File: src/rtl/fifo_rd_stream_pkg.sv
// Shared types and defaults for the FIFO-to-stream burst reader.
package fifo_rd_stream_pkg;

    localparam int DEF_DATA_W = 8;
    localparam int DEF_LEN_W  = 8;

    typedef enum logic [1:0] {
        IDLE  = 2'd0,
        RUN   = 2'd1,
        FLUSH = 2'd2,
        DONE  = 2'd3
    } state_t;

endpackage

File: src/rtl/fifo_rd_stream_if.sv
// FIFO read port plus valid/ready output stream, seen from the burst reader (master) and its environment (slave).
interface fifo_rd_stream_if
    import fifo_rd_stream_pkg::*;
#(
    parameter int DATA_W = DEF_DATA_W
) ();

    logic              i_rden;
    logic              o_empty;
    logic [DATA_W-1:0] o_rddata;
    logic              m_valid;
    logic              m_ready;
    logic [DATA_W-1:0] m_data;

    modport master (
        output i_rden,
        input  o_empty,
        input  o_rddata,
        output m_valid,
        input  m_ready,
        output m_data
    );

    modport slave (
        input  i_rden,
        output o_empty,
        output o_rddata,
        input  m_valid,
        output m_ready,
        input  m_data
    );

endinterface

File: src/rtl/fifo_skid_buf.sv
// Two-entry circular output buffer; head is the oldest word, push and pop may share a cycle.
module fifo_skid_buf
    import fifo_rd_stream_pkg::*;
#(
    parameter int DATA_W = DEF_DATA_W
) (
    input  logic              clk,
    input  logic              rst,
    input  logic              i_push,
    input  logic [DATA_W-1:0] i_data_in,
    input  logic              i_pop,
    output logic [1:0]        o_count,
    output logic [DATA_W-1:0] o_head
);

    logic [DATA_W-1:0] r_mem [2];
    logic              r_wr_ptr;
    logic              r_rd_ptr;
    logic [1:0]        r_count;

    logic w_pop;
    logic w_push;

    assign w_pop  = i_pop && (r_count != 2'd0);
    assign w_push = i_push && ((r_count != 2'd2) || w_pop);

    // NOTE: the storage is reset too, because the head word drives the stream data bus and must read zero in reset.
    // NOTE: sequential state uses <= so every register samples the pre-edge values of its neighbours.
    always_ff @(posedge clk or posedge rst) begin
        if (rst) begin
            for (int i = 0; i < 2; i++) begin
                r_mem[i] <= '0;
            end
            r_wr_ptr <= 1'b0;
            r_rd_ptr <= 1'b0;
            r_count  <= 2'd0;
        end else begin
            if (w_push) begin
                r_mem[r_wr_ptr] <= i_data_in;
                r_wr_ptr        <= ~r_wr_ptr;
            end
            if (w_pop) begin
                r_rd_ptr <= ~r_rd_ptr;
            end
            case ({w_push, w_pop})
                2'b10:   r_count <= r_count + 2'd1;
                2'b01:   r_count <= r_count - 2'd1;
                default: r_count <= r_count;
            endcase
        end
    end

    assign o_count = r_count;
    assign o_head  = r_mem[r_rd_ptr];

endmodule

File: src/rtl/fifo_rd_stream.sv
// Drains i_len words from a registered-output FIFO into a valid/ready stream, one word per cycle when unblocked.
module fifo_rd_stream
    import fifo_rd_stream_pkg::*;
#(
    parameter int DATA_W = DEF_DATA_W,
    parameter int LEN_W  = DEF_LEN_W
) (
    input  logic                 clk,
    input  logic                 rst,
    input  logic                 i_start,
    input  logic [LEN_W-1:0]     i_len,
    fifo_rd_stream_if.master     bus,
    output logic                 busy,
    output logic                 done
);

    state_t            r_state;
    state_t            w_next;
    logic [LEN_W-1:0]  r_remaining;
    logic              r_inflight;

    logic [1:0]        w_count;
    logic [DATA_W-1:0] w_head;
    logic              w_valid;
    logic              w_pop;
    logic              w_rden;
    logic              w_accept;
    logic [2:0]        w_occ;

    assign w_valid  = (w_count != 2'd0);
    assign w_pop    = w_valid && bus.m_ready;
    assign w_accept = (r_state == IDLE) && i_start;

    // Buffer occupancy once this cycle's pop and the in-flight capture have settled.
    assign w_occ = {1'b0, w_count} + {2'b00, r_inflight} - {2'b00, w_pop};

    always_ff @(posedge clk or posedge rst) begin
        if (rst) begin
            r_state <= IDLE;
        end else begin
            r_state <= w_next;
        end
    end

    // NOTE: every combinational output gets a default first so no path can infer a latch.
    always_comb begin
        w_next = r_state;
        case (r_state)
            IDLE:    if (i_start) w_next = (i_len != '0) ? RUN : DONE;
            RUN:     if (w_rden && (r_remaining == LEN_W'(1))) w_next = FLUSH;
            FLUSH:   if (w_occ == 3'd0) w_next = DONE;
            DONE:    w_next = IDLE;
            default: w_next = IDLE;
        endcase
    end

    always_comb begin
        w_rden = 1'b0;
        busy   = 1'b0;
        done   = 1'b0;
        case (r_state)
            RUN: begin
                busy   = 1'b1;
                w_rden = !bus.o_empty && (r_remaining != '0) && (w_occ < 3'd2);
            end
            FLUSH:   busy = 1'b1;
            DONE:    done = 1'b1;
            default: ;
        endcase
    end

    always_ff @(posedge clk or posedge rst) begin
        if (rst) begin
            r_remaining <= '0;
            r_inflight  <= 1'b0;
        end else begin
            r_inflight <= w_rden;
            if (w_accept) begin
                r_remaining <= i_len;
            end else if (w_rden) begin
                r_remaining <= r_remaining - LEN_W'(1);
            end
        end
    end

    // A read issued last cycle has its data on o_rddata now; capture it.
    fifo_skid_buf #(
        .DATA_W (DATA_W)
    ) u_skid_buf (
        .clk       (clk),
        .rst       (rst),
        .i_push    (r_inflight),
        .i_data_in (bus.o_rddata),
        .i_pop     (w_pop),
        .o_count   (w_count),
        .o_head    (w_head)
    );

    assign bus.i_rden  = w_rden;
    assign bus.m_valid = w_valid;
    assign bus.m_data  = w_head;

endmodule

File: src/flat_wrapper.sv
// flat-port wrapper written by rule: the top's interface ports become plain ports
module fifo_rd_stream_flat import fifo_rd_stream_pkg::*;
#(
    parameter int DATA_W = DEF_DATA_W,
    parameter int LEN_W  = DEF_LEN_W
)
  (clk, rst, i_start, i_len, busy, done, bus_i_rden, bus_o_empty, bus_o_rddata, bus_m_valid, bus_m_ready, bus_m_data);
  fifo_rd_stream_if #(.DATA_W(DATA_W)) bus_i ();
  input  logic clk;
  input  logic rst;
  input  logic i_start;
  input  logic [LEN_W-1:0] i_len;
  output logic busy;
  output logic done;
  output wire logic [$bits(bus_i.i_rden)-1:0] bus_i_rden;
  input wire logic [$bits(bus_i.o_empty)-1:0] bus_o_empty;
  input wire logic [$bits(bus_i.o_rddata)-1:0] bus_o_rddata;
  output wire logic [$bits(bus_i.m_valid)-1:0] bus_m_valid;
  input wire logic [$bits(bus_i.m_ready)-1:0] bus_m_ready;
  output wire logic [$bits(bus_i.m_data)-1:0] bus_m_data;
  assign bus_i_rden = bus_i.i_rden;
  assign bus_i.o_empty = bus_o_empty;
  assign bus_i.o_rddata = bus_o_rddata;
  assign bus_m_valid = bus_i.m_valid;
  assign bus_i.m_ready = bus_m_ready;
  assign bus_m_data = bus_i.m_data;
  fifo_rd_stream #(.DATA_W(DATA_W), .LEN_W(LEN_W)) u_core (.clk(clk), .rst(rst), .i_start(i_start), .i_len(i_len), .bus(bus_i), .busy(busy), .done(done));
endmodule
File: config.mk
export PLATFORM = ihp-sg13g2
export DESIGN_NAME = fifo_rd_stream_flat
export DESIGN_NICKNAME = d
export VERILOG_FILES = /design/src/rtl/fifo_rd_stream_pkg.sv /design/src/rtl/fifo_rd_stream_if.sv /design/src/rtl/fifo_skid_buf.sv /design/src/rtl/fifo_rd_stream.sv /design/src/flat_wrapper.sv
export SDC_FILE = /design/constraint.sdc
export NUM_CORES = 1
export LEC_CHECK = 0
export CAP_MARGIN = 20
export CORE_MARGIN = 20
export CORE_UTILIZATION = 40
export CTS_BUF_LIST = sg13g2_buf_16
export DETAILED_ROUTE_END_ITERATION = 16
export DONT_BUFFER_PORTS = 1
export PLACE_DENSITY = 0.57
export SYNTH_ARGS = -nofsm -noshare
export SYNTH_HDL_FRONTEND = slang
export SYNTH_SLANG_ARGS = --single-unit
File: constraint.sdc
create_clock -name clk -period 1.5 [get_ports clk]
set_input_delay 0.225 -clock clk [delete_from_list [all_inputs] [get_ports clk]]
set_output_delay 0.225 -clock clk [all_outputs]
set_load 0.03 [all_outputs]
# After elaboration in Yosys (flattened, before gate mapping)
# Index checks and enable logic that the tools add are counted.
classes:
  n_reduce_logical: 19
  n_lt_le_gt_ge: 4
  eq_ne: 10
  add_sub_neg: 5
  bitwise_logic: 4
  mux: 17
ops:
  columns: ["op", "count"]
  rows:
  - ["2-to-1 mux 8 bit", 6]
  - ["bitwise mux 16 bit", 1]
  - ["nonzero test 8 bit", 2]
  - ["demux 8 bit (select 1 bit)", 1]
  - ["equality test 8 x 1 -> 1 bit, second input constant", 1]
  - ["logical AND 1 bit", 8]
  - ["2-to-1 mux 2 bit", 4]
  - ["case mux 2 bit (4 select lines)", 1]
  - ["subtractor 8 x 1 -> 8 bit, second input constant", 1]
  - ["equality test 2 bit, second input constant", 3]
  - ["nonzero test 2 bit", 3]
  - ["equality test 2 x 1 -> 1 bit, second input constant", 2]
  - ["greater-or-equal comparator 2 bit, second input constant", 2]
  - ["inequality test 2 x 1 -> 1 bit, second input constant", 2]
  - ["inequality test 2 bit, second input constant", 2]
  - ["inverter 1 -> 2 bit", 2]
  - ["case mux 2 bit (2 select lines)", 1]
  - ["adder 2 x 1 -> 3 bit", 1]
  - ["logical NOT 3 bit", 1]
  - ["less-than comparator 3 x 2 -> 1 bit, second input constant", 1]
  - ["2-to-1 mux 1 bit", 3]
  - ["AND reduction 3 bit", 1]
  - ["subtractor 3 x 1 -> 3 bit", 1]
  - ["adder 2 x 1 -> 2 bit, second input constant", 1]
  - ["other kinds (7)", 8]
word_totals:
  output_inout_bits: 12
  register_bits: 31
  elab_cells: 67
  inputBits: 21

# Logic depth before layout (Yosys ltp)
# Gate-level depths: netlist (run 1).
logic_depth:
  ltp_word: 9
  mapped_depth: 6
  depth_no_buf: 5

# By module
# A second synthesis (run 1) with hierarchy kept.
unflattened:
  hier_cells: 159
  hier_area_um2: 2944.5
by_module_without_submodules:
  columns: ["module", "seq_area_each_um2", "area_per_inst_um2", "cells_per_inst", "instances"]
  rows:
  - ["fifo_skid_buf", 979.8, 1663.8, 68, 1]
  - ["fifo_rd_stream", 538.9, 1280.8, 91, 1]

# Worst setup path before layout (run 1)
# OpenSTA, ideal clock, no wires.
synth_timing:
  kind: "flip-flop to output port"
  from: "register u_core.r_inflight"
  to: "output port bus_i_rden"
  n_path_buf: 1
  arrival_time_ns: 0.931
  slack_ns: 0.344
  required_ns: 1.275
  stages_incl_launch_ff: 6
  cell_sequence: "dfrbpq_1 > nor2b_1 > o21ai_1 > nand3_1 > buf_4 > nor2_1"
synth_via:
  elab_chain_cells: 5
synth_rtl:
  columns: ["item", "line_no", "source"]
  rows:
  - ["start: declaration", "fifo_rd_stream.sv:20", "logic r_inflight;"]
  - ["start signal: assignment", "fifo_rd_stream.sv:77", "r_inflight <= w_rden;"]
  - ["adder 2 x 1 -> 3 bit", "fifo_rd_stream.sv:35", "assign w_occ = {1'b0, w_count} + {2'b00, r_inflight} - {2'b00, w_pop};"]
  - ["subtractor 3 x 1 -> 3 bit", "fifo_rd_stream.sv:35", null]
  - ["less-than comparator 3 x 2 -> 1 bit", "fifo_rd_stream.sv:64", "w_rden = !bus.o_empty && (r_remaining != '0) && (w_occ < 3'd2);"]
  - ["logical AND 1 bit", "fifo_rd_stream.sv:64", null]
  - ["2-to-1 mux 1 bit", "fifo_rd_stream.sv:61", "case (r_state)"]
  - ["end: declaration", "flat_wrapper.sv:15", "output wire logic [$bits(bus_i.i_rden)-1:0] bus_i_rden;"]
# Every way passes these cells.

# Worst setup path after layout (run 1)
# Same ends and word-level chain as after synthesis.

==> results.json, run 1 <==
{
  "status": "finished clean",
  "rr_startpoint": "u_core.r_inflight",
  "fp-row-count": 21,
  "wl_metal3_mm": 2.22,
  "finalCriticalPeriod_ps": 1400,
  "syn_area_um2": 2860,
  "p_sw_mw": 1.02,
  "grt_use_total_pct": 4.55,
  "yosysSeqAreaShare_pct": 53.1,
  "yosysTopAreaCell": "dfrbpq_1",
  "maxSlewHeadroom_pct": 87.4,
  "grt_pass1_vias": 1136,
  "p_comb_share_pct": 24.6,
  "synth_cell_type_count": 30,
  "die_y_um": 125,
  "place.gp.congestion": 0.498,
  "area_growth_syn_to_layout_pct": 15.7,
  "intPower_mw": 3.01,
  "core_um2": 6670,
  "hold_ws_ps": 169,
  "p_clk_share_pct": 29.0,
  "endpoint_kind": "output pin",
  "drtIter0Drc": 40,
  "antenna_found_initial": 0,
  "slew_violations": 0,
  "pwr-share-seq_pct": 46.4,
  "syn_avg_cell_area_um2": 19.6,
  "syn-num-nets": 167,
  "max-cap-violations": 0,
  "holdPathStages": 2,
  "drv_fanout": 0,
  "critPathSlowestCell": "o21ai_1",
  "cts_buffer_depth": 2,
  "cts-buffers-inserted": 9,
  "cts_hold_buf": 0,
  "setup_viol": 0,
  "start_util_pct": 42.9,
  "vias": 1065,
  "irDropWorstVdd_v": 0.00646,
  "drive_gt1_share_pct": 9.26,
  "finalSetupTns_ps": 0,
  "worstPathCellList": "nor2b_1, o21ai_1, nand3_1, nor2_1, buf_1",
  "critPathKind": "reg -> out",
  "min_from": "i_len[4]",
  "wl_metal2_mm": 2.61,
  "postSynthRegisterBits": 31,
  "cts_setup_buffers": 0,
  "skew_ps": 1.80,
  "path_depth": 5,
  "num_tap_cells": 0,
  "cts_tree": "done",
  "synth_flop_cell": "dfrbpq_1",
  "clk_latency_ps": 160,
  "synth_warnings": 1,
  "p_leak_nw": 231,
  "arrival_ps": 1180,
  "fmax_mhz": 713,
  "hold_viol_final": 0,
  "crit_start": "u_core.r_inflight",
  "crit_path_max_fanout": 8,
  "wl_mm": 4.82,
  "die_w_um": 125,
  "io_buffers": 0,
  "drcViolationCount": 0,
  "route.metal4.wl_um": 0,
  "drt_first_pass_iters": 3,
  "vias_per_cell": 6.57,
  "grt_pass1_wl_mm": 7.65,
  "yosysMostFrequentCell": "dfrbpq_1",
  "p_sw_share_pct": 25.2,
  "die_area_um2": 15500,
  "hpwl_mm": 3.71,
  "hp-class": "in -> reg",
  "drt-wirelength-per-cell_um": 29.8,
  "worstMarginPinSlew_ps": 316,
  "clock_sinks": 31,
  "power_density_nw_per_um2": 1220,
  "ys_top_cells_by_count": "dfrbpq_1, mux2_1, o21ai_1",
  "cp_num_buf_inv": 1,
  "diodes": 0,
  "postRouteAntennaNets": 0,
  "htree_levels": 3,
  "synth_top_area_share_pct": 53.1,
  "worst_setup_path_start_kind": "register",
  "grt_max_degree": 9,
  "rsz0062_at_grt": "false",
  "timing.final.crit_share_pct": 93.4,
  "clk_pin_slew_ps": 20,
  "synth_area_leaders": "dfrbpq_1, mux2_1, o21ai_1",
  "cp_top_family": "simple AND/OR/NAND/NOR gates",
  "overflow": 0,
  "max_stage_delay_ps": 250,
  "ctsResizeCount": 0,
  "critPathRequiredTime_ps": 1270,
  "netlist_instances": 146,
  "cts_root_buffer": "buf_16",
  "io_pins": 33,
  "nets": 184,
  "rr_worst_depth": 6
}
==> power by group through the flow <==
stage / sequential (mW) / combinational, mW / clock, mW
2_1_floorplan: 1.82 / 0.873 / 0
3_3_place_gp: 1.86 / 0.988 / 0
3_5_place_dp: 1.87 / 1.01 / 0
4_1_cts: 1.87 / 1.01 / 1.18
5_1_grt: 1.90 / 1.08 / 1.21
6_report: 1.87 / 0.991 / 1.17
==> worst register-to-register path, delay by kind of cell, from the launching register on <==
family,cells,stage delay (ps)
compound gates,1,250
simple gates,4,520
flops,1,240
buf+inv,1,150
==> area by class of cell <==
| type | instances | area (µm²) |
|---|---|---|
| fillers | 385 | 3360 |
| flip-flops and latches | 31 | 1520 |
| multi-input cells | 103 | 1260 |
| clock buffers | 9 | 408 |
| repair buffers | 9 | 65.3 |
| inverters | 9 | 49.0 |
| clock inverters | 1 | 5.44 |
==> sequential cells by signal, indices dropped and copies added, names as in the netlist <==
register and count:
u_core.r_inflight 1, u_core.r_remaining 8, u_core.r_state 2, u_core.u_skid_buf.o_count 2, u_core.u_skid_buf.r_mem 16, u_core.u_skid_buf.r_rd_ptr 1
u_core.u_skid_buf.r_wr_ptr 1
==> per-stage QoR <==
step	power (mW)	worst slack [ps]	area (µm²)	util (%)	instances
2_1_floorplan	2.69	344	2860	-	146
6_report	4.03	98.3	3310	49.7	162
4_1_cts	4.06	89.3	3310	49.7	162
3_3_place_gp	2.85	293	2900	43.5	152
3_5_place_dp	2.88	238	2900	43.5	152
5_1_grt	4.20	12.6	3310	49.7	162
==> final timing paths <==
check | slack [ps] | end
setup / recovery | 100 | bus_i_rden
hold / removal | 170 | u_core.r_remaining[4]
setup reg to reg | 220 | u_core.r_state[1]
hold reg to reg | 270 | u_core.u_skid_buf.r_rd_ptr
max in group asynchronous | 850 | u_core.r_remaining[5]
min in group asynchronous | 350 | u_core.u_skid_buf.r_mem[5]
==> placed cells by master (no fill, tap or decap), drive strengths merged, types with 3 or more instances in the layout <==
cell type,count
inv,10
o21ai,11
dfrbpq,31
xnor2,4
nand2,7
nand2b,4
nor2b,6
nor3,3
buf,18
or3,3
nand4,4
nor2,7
a21oi,5
mux2,24
nor4,6
xor2,4
or2,3
==> cells by family (layout without fill, tap and decap cells) <==
family / after synthesis / count (layout) / share of synthesized area (%)
compound gates: 20 / 20 / 6.72
simple gates: 51 / 51 / 18.2
mux: 24 / 24 / 15.2
flops: 31 / 31 / 53.1
xor+xnor: 8 / 8 / 4.06
buf+inv: 12 / 28 / 2.73
==> layer usage <==
metal	part of all wire, %	track usage (%)
Metal4	0	0
Metal5	0	0
Metal3	46	7.24
Metal2	54	11.5
No activity file was read; power rests on OpenSTA's default activity.
==> inputs of run 2 (changes only) <==
--- a/config.mk
+++ b/config.mk
@@ -7,11 +7,11 @@
 export LEC_CHECK = 0
 export CAP_MARGIN = 20
 export CORE_MARGIN = 20
-export CORE_UTILIZATION = 40
+export CORE_UTILIZATION = 25
 export CTS_BUF_LIST = sg13g2_buf_16
 export DETAILED_ROUTE_END_ITERATION = 16
 export DONT_BUFFER_PORTS = 1
-export PLACE_DENSITY = 0.57
+export PLACE_DENSITY = 0.4
 export SYNTH_ARGS = -nofsm -noshare
 export SYNTH_HDL_FRONTEND = slang
 export SYNTH_SLANG_ARGS = --single-unit
==> results.json, run 2 (synthesized netlist as in run 1, its figures left out) <==
{
  "status": "finished clean",
  "setup_viol": 0,
  "rsz0062_at_grt": "false",
  "placed_area_um2": 2890,
  "arrival_ps": 1100,
  "fin_area_um2": 3310,
  "io_buffers": 0,
  "max_stage_delay_ps": 250,
  "wl_mm": 5.24,
  "critPathSlowestCell": "o21ai_1",
  "htree_levels": 3,
  "layout_common_cells": "dfrbpq_1, mux2_1, o21ai_1",
  "grt_pass1_wl_mm": 7.99,
  "grt_max_degree": 9,
  "drt_first_pass_iters": 4,
  "drv_fanout": 0,
  "die_area_um2": 21600,
  "hpwl_mm": 4.06,
  "cts_root_buffer": "buf_16",
  "regMostFlops": "u_core.u_skid_buf.r_mem",
  "drt-wirelength-per-cell_um": 32.6,
  "crit_start": "u_core.r_inflight",
  "slew_violations": 0,
  "crit_path_max_fanout": 8,
  "maxSlewHeadroom_pct": 88.3,
  "clock_sinks": 31,
  "overflow": 0,
  "num_tap_cells": 0,
  "timing.final.crit_share_pct": 88.4,
  "clk_latency_ps": 160,
  "hold_viol_final": 0,
  "cts_buffer_depth": 2,
  "worstPathCellList": "nor2b_1, o21ai_1, nand3_1, nor2_2",
  "drtIter0Drc": 46,
  "clk_pin_slew_ps": 20,
  "vias_per_cell": 6.81,
  "finalCriticalPeriod_ps": 1330,
  "largest_reg_flops": 16,
  "critPathRequiredTime_ps": 1270,
  "start_util_pct": 26.3,
  "io_pins": 33,
  "place.gp.congestion": 0.493,
  "cts_setup_buffers": 0,
  "rr_startpoint": "u_core.r_inflight",
  "core_um2": 10900,
  "endpoint_kind": "output pin",
  "grt_use_total_pct": 3.55,
  "cts-buffers-inserted": 9,
  "nets": 183,
  "timing.final.ws_setup_ps": 174,
  "reg.largest.list": "u_core.u_skid_buf.r_mem (16), u_core.r_remaining (8)",
  "drive_gt1_share_pct": 9.94,
  "skew_ps": 2.14,
  "cts_tree": "done",
  "multi_input_area_um2": 1270,
  "diodes": 0,
  "power_density_nw_per_um2": 1220,
  "min_from": "i_len[3]",
  "critPathKind": "reg -> out",
  "preCtsSetupSlack_ps": 272,
  "fp-row-count": 27,
  "drcViolationCount": 0,
  "hp-class": "in -> reg",
  "max-cap-violations": 0,
  "die_w_um": 147,
  "finalSetupTns_ps": 0,
  "worst_setup_path_start_kind": "register",
  "ff_latch_area_um2": 1520,
  "r2r_slack_ps": 210,
  "die_y_um": 147,
  "postRouteAntennaNets": 0,
  "irDropWorstVdd_v": 0.00633,
  "antenna_found_initial": 0,
  "p_total_mw": 4.03,
  "p_leak_nw": 495,
  "fmax_mhz": 754,
  "layout_commonest_cell": "dfrbpq_1",
  "fill_cells": 709,
  "grt_pass1_vias": 1147,
  "vias": 1096,
  "area_growth_syn_to_layout_pct": 15.6,
  "worstMarginPinSlew_ps": 294
}
[run 2: changes by cell type in the layout (fill, tap and decap cells not counted), sizes merged]
cell / previous run / this run
buf: 18 / 17
[run 2: worst paths after layout]
check                                               to  depth (start not counted)
min in group asynchronous  u_core.u_skid_buf.r_mem[12]                          1
hold / removal                   u_core.r_remaining[3]                          2
setup / recovery                            bus_i_rden                          4
max in group asynchronous        u_core.r_remaining[3]                          2
hold reg to reg             u_core.u_skid_buf.r_rd_ptr                          1
setup reg to reg                     u_core.r_state[1]                          6
[run 2: layer usage]
| metal | routed length (µm) | track usage [%] | vias up |
|---|---|---|---|
| Metal1 | - | - | 575 |
| Metal2 | 2630 | 8.56 | 510 |
| Metal3 | 2570 | 5.94 | 11 |
| Metal4 | 40 | 0 | 0 |
| Metal5 | 0 | 0 | - |
[run 2: worst max-delay path, delay by kind of cell (launching register included)]
family           cells  cell delay, ps
AND/OR/NAND/NOR      3             470
AO/OA/AOI/OAI        1             250
flip-flops           1             230
[run 2: repair_timing]
item,4_1_cts,5_1_grt
setup endpoints to repair,0,1
resized for setup,0,1
hold buffers,0,0
[run 2: cell type report]
class | count | area share, %
multi-input cells | 103 | 38.3
repair buffers | 8 | 1.76
clock buffers | 9 | 12.3
flip-flops and latches | 31 | 45.9
clock inverters | 1 | 0.165
inverters | 9 | 1.48
[run 2: through the flow]
stage / instances / util, % / hold WS, ps
6_report: 161 / 30.4 / 163
5_1_grt: 161 / 30.4 / 155
4_1_cts: 161 / 30.4 / 154
3_5_place_dp: 151 / 26.6 / 270
3_3_place_gp: 151 / 26.6 / 272
2_1_floorplan: 146 / - / 281
[run 2: power breakdown]
group | switching [mW] | internal, mW | total (mW)
Sequential | 0.201 | 1.67 | 1.87
Combinational | 0.524 | 0.469 | 0.993
Clock | 0.296 | 0.871 | 1.17
==> inputs of run 3 (changes only) <==
--- a/config.mk
+++ b/config.mk
@@ -6,11 +6,12 @@
 export NUM_CORES = 1
 export LEC_CHECK = 0
 export CAP_MARGIN = 20
-export CORE_MARGIN = 20
+export CORE_MARGIN = 35
 export CORE_UTILIZATION = 25
 export CTS_BUF_LIST = sg13g2_buf_16
 export DETAILED_ROUTE_END_ITERATION = 16
 export DONT_BUFFER_PORTS = 1
+export GPL_TIMING_DRIVEN = 1
 export PLACE_DENSITY = 0.4
 export SYNTH_ARGS = -nofsm -noshare
 export SYNTH_HDL_FRONTEND = slang
==> constraint.sdc (replaced) <==
create_clock -name clk -period 1.5 [get_ports clk]
set_input_delay 0.3 -clock clk [delete_from_list [all_inputs] [get_ports clk]]
set_output_delay 0.3 -clock clk [all_outputs]
set_load 0.03 [all_outputs]
==> results.json, run 3 (synthesized netlist as in run 1, its figures left out) <==
{
  "grt_pass1_wl_mm": 8.78,
  "drt_first_pass_iters": 4,
  "diodes": 0,
  "regMostFlops": "u_core.u_skid_buf.r_mem",
  "area_growth_syn_to_layout_pct": 16.2,
  "crit_path_max_fanout": 7,
  "slew_violations": 0,
  "cts_root_buffer": "buf_16",
  "ctsResizeCount": 0,
  "arrival_ps": 1030,
  "fin_cells": 164,
  "grt_pass1_vias": 1188,
  "finalCriticalPeriod_ps": 1330,
  "fp-row-count": 27,
  "clk_pin_slew_ps": 20,
  "endpoint_kind": "output pin",
  "cts_setup_buffers": 0,
  "io_pins": 33,
  "wl_mm": 5.95,
  "cts-buffers-inserted": 9,
  "reg.largest.list": "u_core.u_skid_buf.r_mem (16), u_core.r_remaining (8)",
  "drtIter0Drc": 40,
  "hpwl_mm": 4.82,
  "utilization_pct": 30.6,
  "start_util_pct": 26.3,
  "grt_max_degree": 9,
  "preCtsSetupSlack_ps": 310,
  "vias_per_cell": 6.75,
  "drive_gt1_share_pct": 9.15,
  "overflow": 0,
  "irDropWorstVdd_v": 0.00515,
  "die_area_um2": 31300,
  "cts_tree": "done",
  "max-cap-violations": 0,
  "num_tap_cells": 0,
  "drcViolationCount": 0,
  "timing.final.ws_setup_ps": 170,
  "critPathRequiredTime_ps": 1200,
  "critPathKind": "reg -> out",
  "power_density_nw_per_um2": 1220,
  "htree_levels": 3,
  "hold_viol_final": 0,
  "rsz0062_at_grt": "false",
  "layout_commonest_cell": "dfrbpq_1",
  "grt_use_total_pct": 2.64,
  "dp.cells": 154,
  "io_buffers": 0,
  "p_leak_nw": 494,
  "finalSetupTns_ps": 0,
  "layout_common_cells": "dfrbpq_1, mux2_1, o21ai_1, buf_1, inv_1",
  "fin_area_um2": 3330,
  "skew_ps": 2.99,
  "clock_sinks": 31,
  "drt-wirelength-per-cell_um": 36.3,
  "core_um2": 10900,
  "placed_area_um2": 2910,
  "largest_reg_flops": 16,
  "timing.final.crit_share_pct": 88.7,
  "vias": 1107,
  "cts_hold_buf": 0,
  "setup_viol": 0,
  "place.gp.congestion": 0.498,
  "maxSlewHeadroom_pct": 87.8,
  "nets": 186,
  "cts_buffer_depth": 2,
  "antenna_found_initial": 0,
  "clk_latency_ps": 160,
  "fmax_mhz": 752,
  "postRouteAntennaNets": 0,
  "hp-class": "in -> reg",
  "drv_fanout": 0,
  "die_w_um": 177,
  "status": "finished clean",
  "worstMarginPinSlew_ps": 305,
  "die_y_um": 177,
  "worst_setup_path_start_kind": "register"
}
-- run 3: cell types whose count changed in the layout (fill, tap and decap cells not counted) --
cell,delta
buf_1,+3
nor2_1,+1
nor2_2,-1
-- run 3: worst max-delay path, stage by stage (launching register included) --
cell,delay (ps)
dfrbpq_1,220
or3_1,210
nor4_1,220
nor2_1,70
buf_1,150
-- run 3: worst paths after layout --
| check | startpoint | end | slack [ps] | cells past startpoint |
|---|---|---|---|---|
| max | u_core.r_remaining[0] | bus_i_rden | 170 | 4 |
| min reg2reg | u_core.u_skid_buf.r_rd_ptr | u_core.u_skid_buf.r_rd_ptr | 270 | 1 |
| max in group asynchronous | rst | u_core.r_state[1] | 770 | 2 |
| min in group asynchronous | rst | u_core.u_skid_buf.r_mem[1] | 430 | 1 |
| min | i_len[6] | u_core.r_remaining[6] | 250 | 2 |
| max reg2reg | u_core.r_inflight | u_core.r_remaining[3] | 360 | 6 |
-- run 3: through the flow --
step / power, mW / hold WS, ps
2_1_floorplan: 2.69 / 281
3_3_place_gp: 2.90 / 272
3_5_place_dp: 2.93 / 273
4_1_cts: 4.12 / 240
5_1_grt: 4.26 / 248
6_report: 4.06 / 253
-- run 3: layout make-up --
cell class	instances	area [µm²]
clock buffer	9	408
sequential	31	1520
inverter	9	49.0
timing repair buffer	11	79.8
clock inverter	1	5.44
fill	714	7550
multi-input combinational	103	1260
-- run 3: where the power goes --
part           switching (mW)  internal [mW]  total, mW
combinational           0.545          0.476       1.02
sequential              0.208           1.67       1.88
clock                   0.296          0.871       1.17
-- run 3: layer usage --
layer	track usage [%]	wire (µm)	vias up
Metal5	0	0	-
Metal4	0	43	0
Metal3	4.65	2730	8
Metal2	6.03	3170	518
Metal1	-	-	581
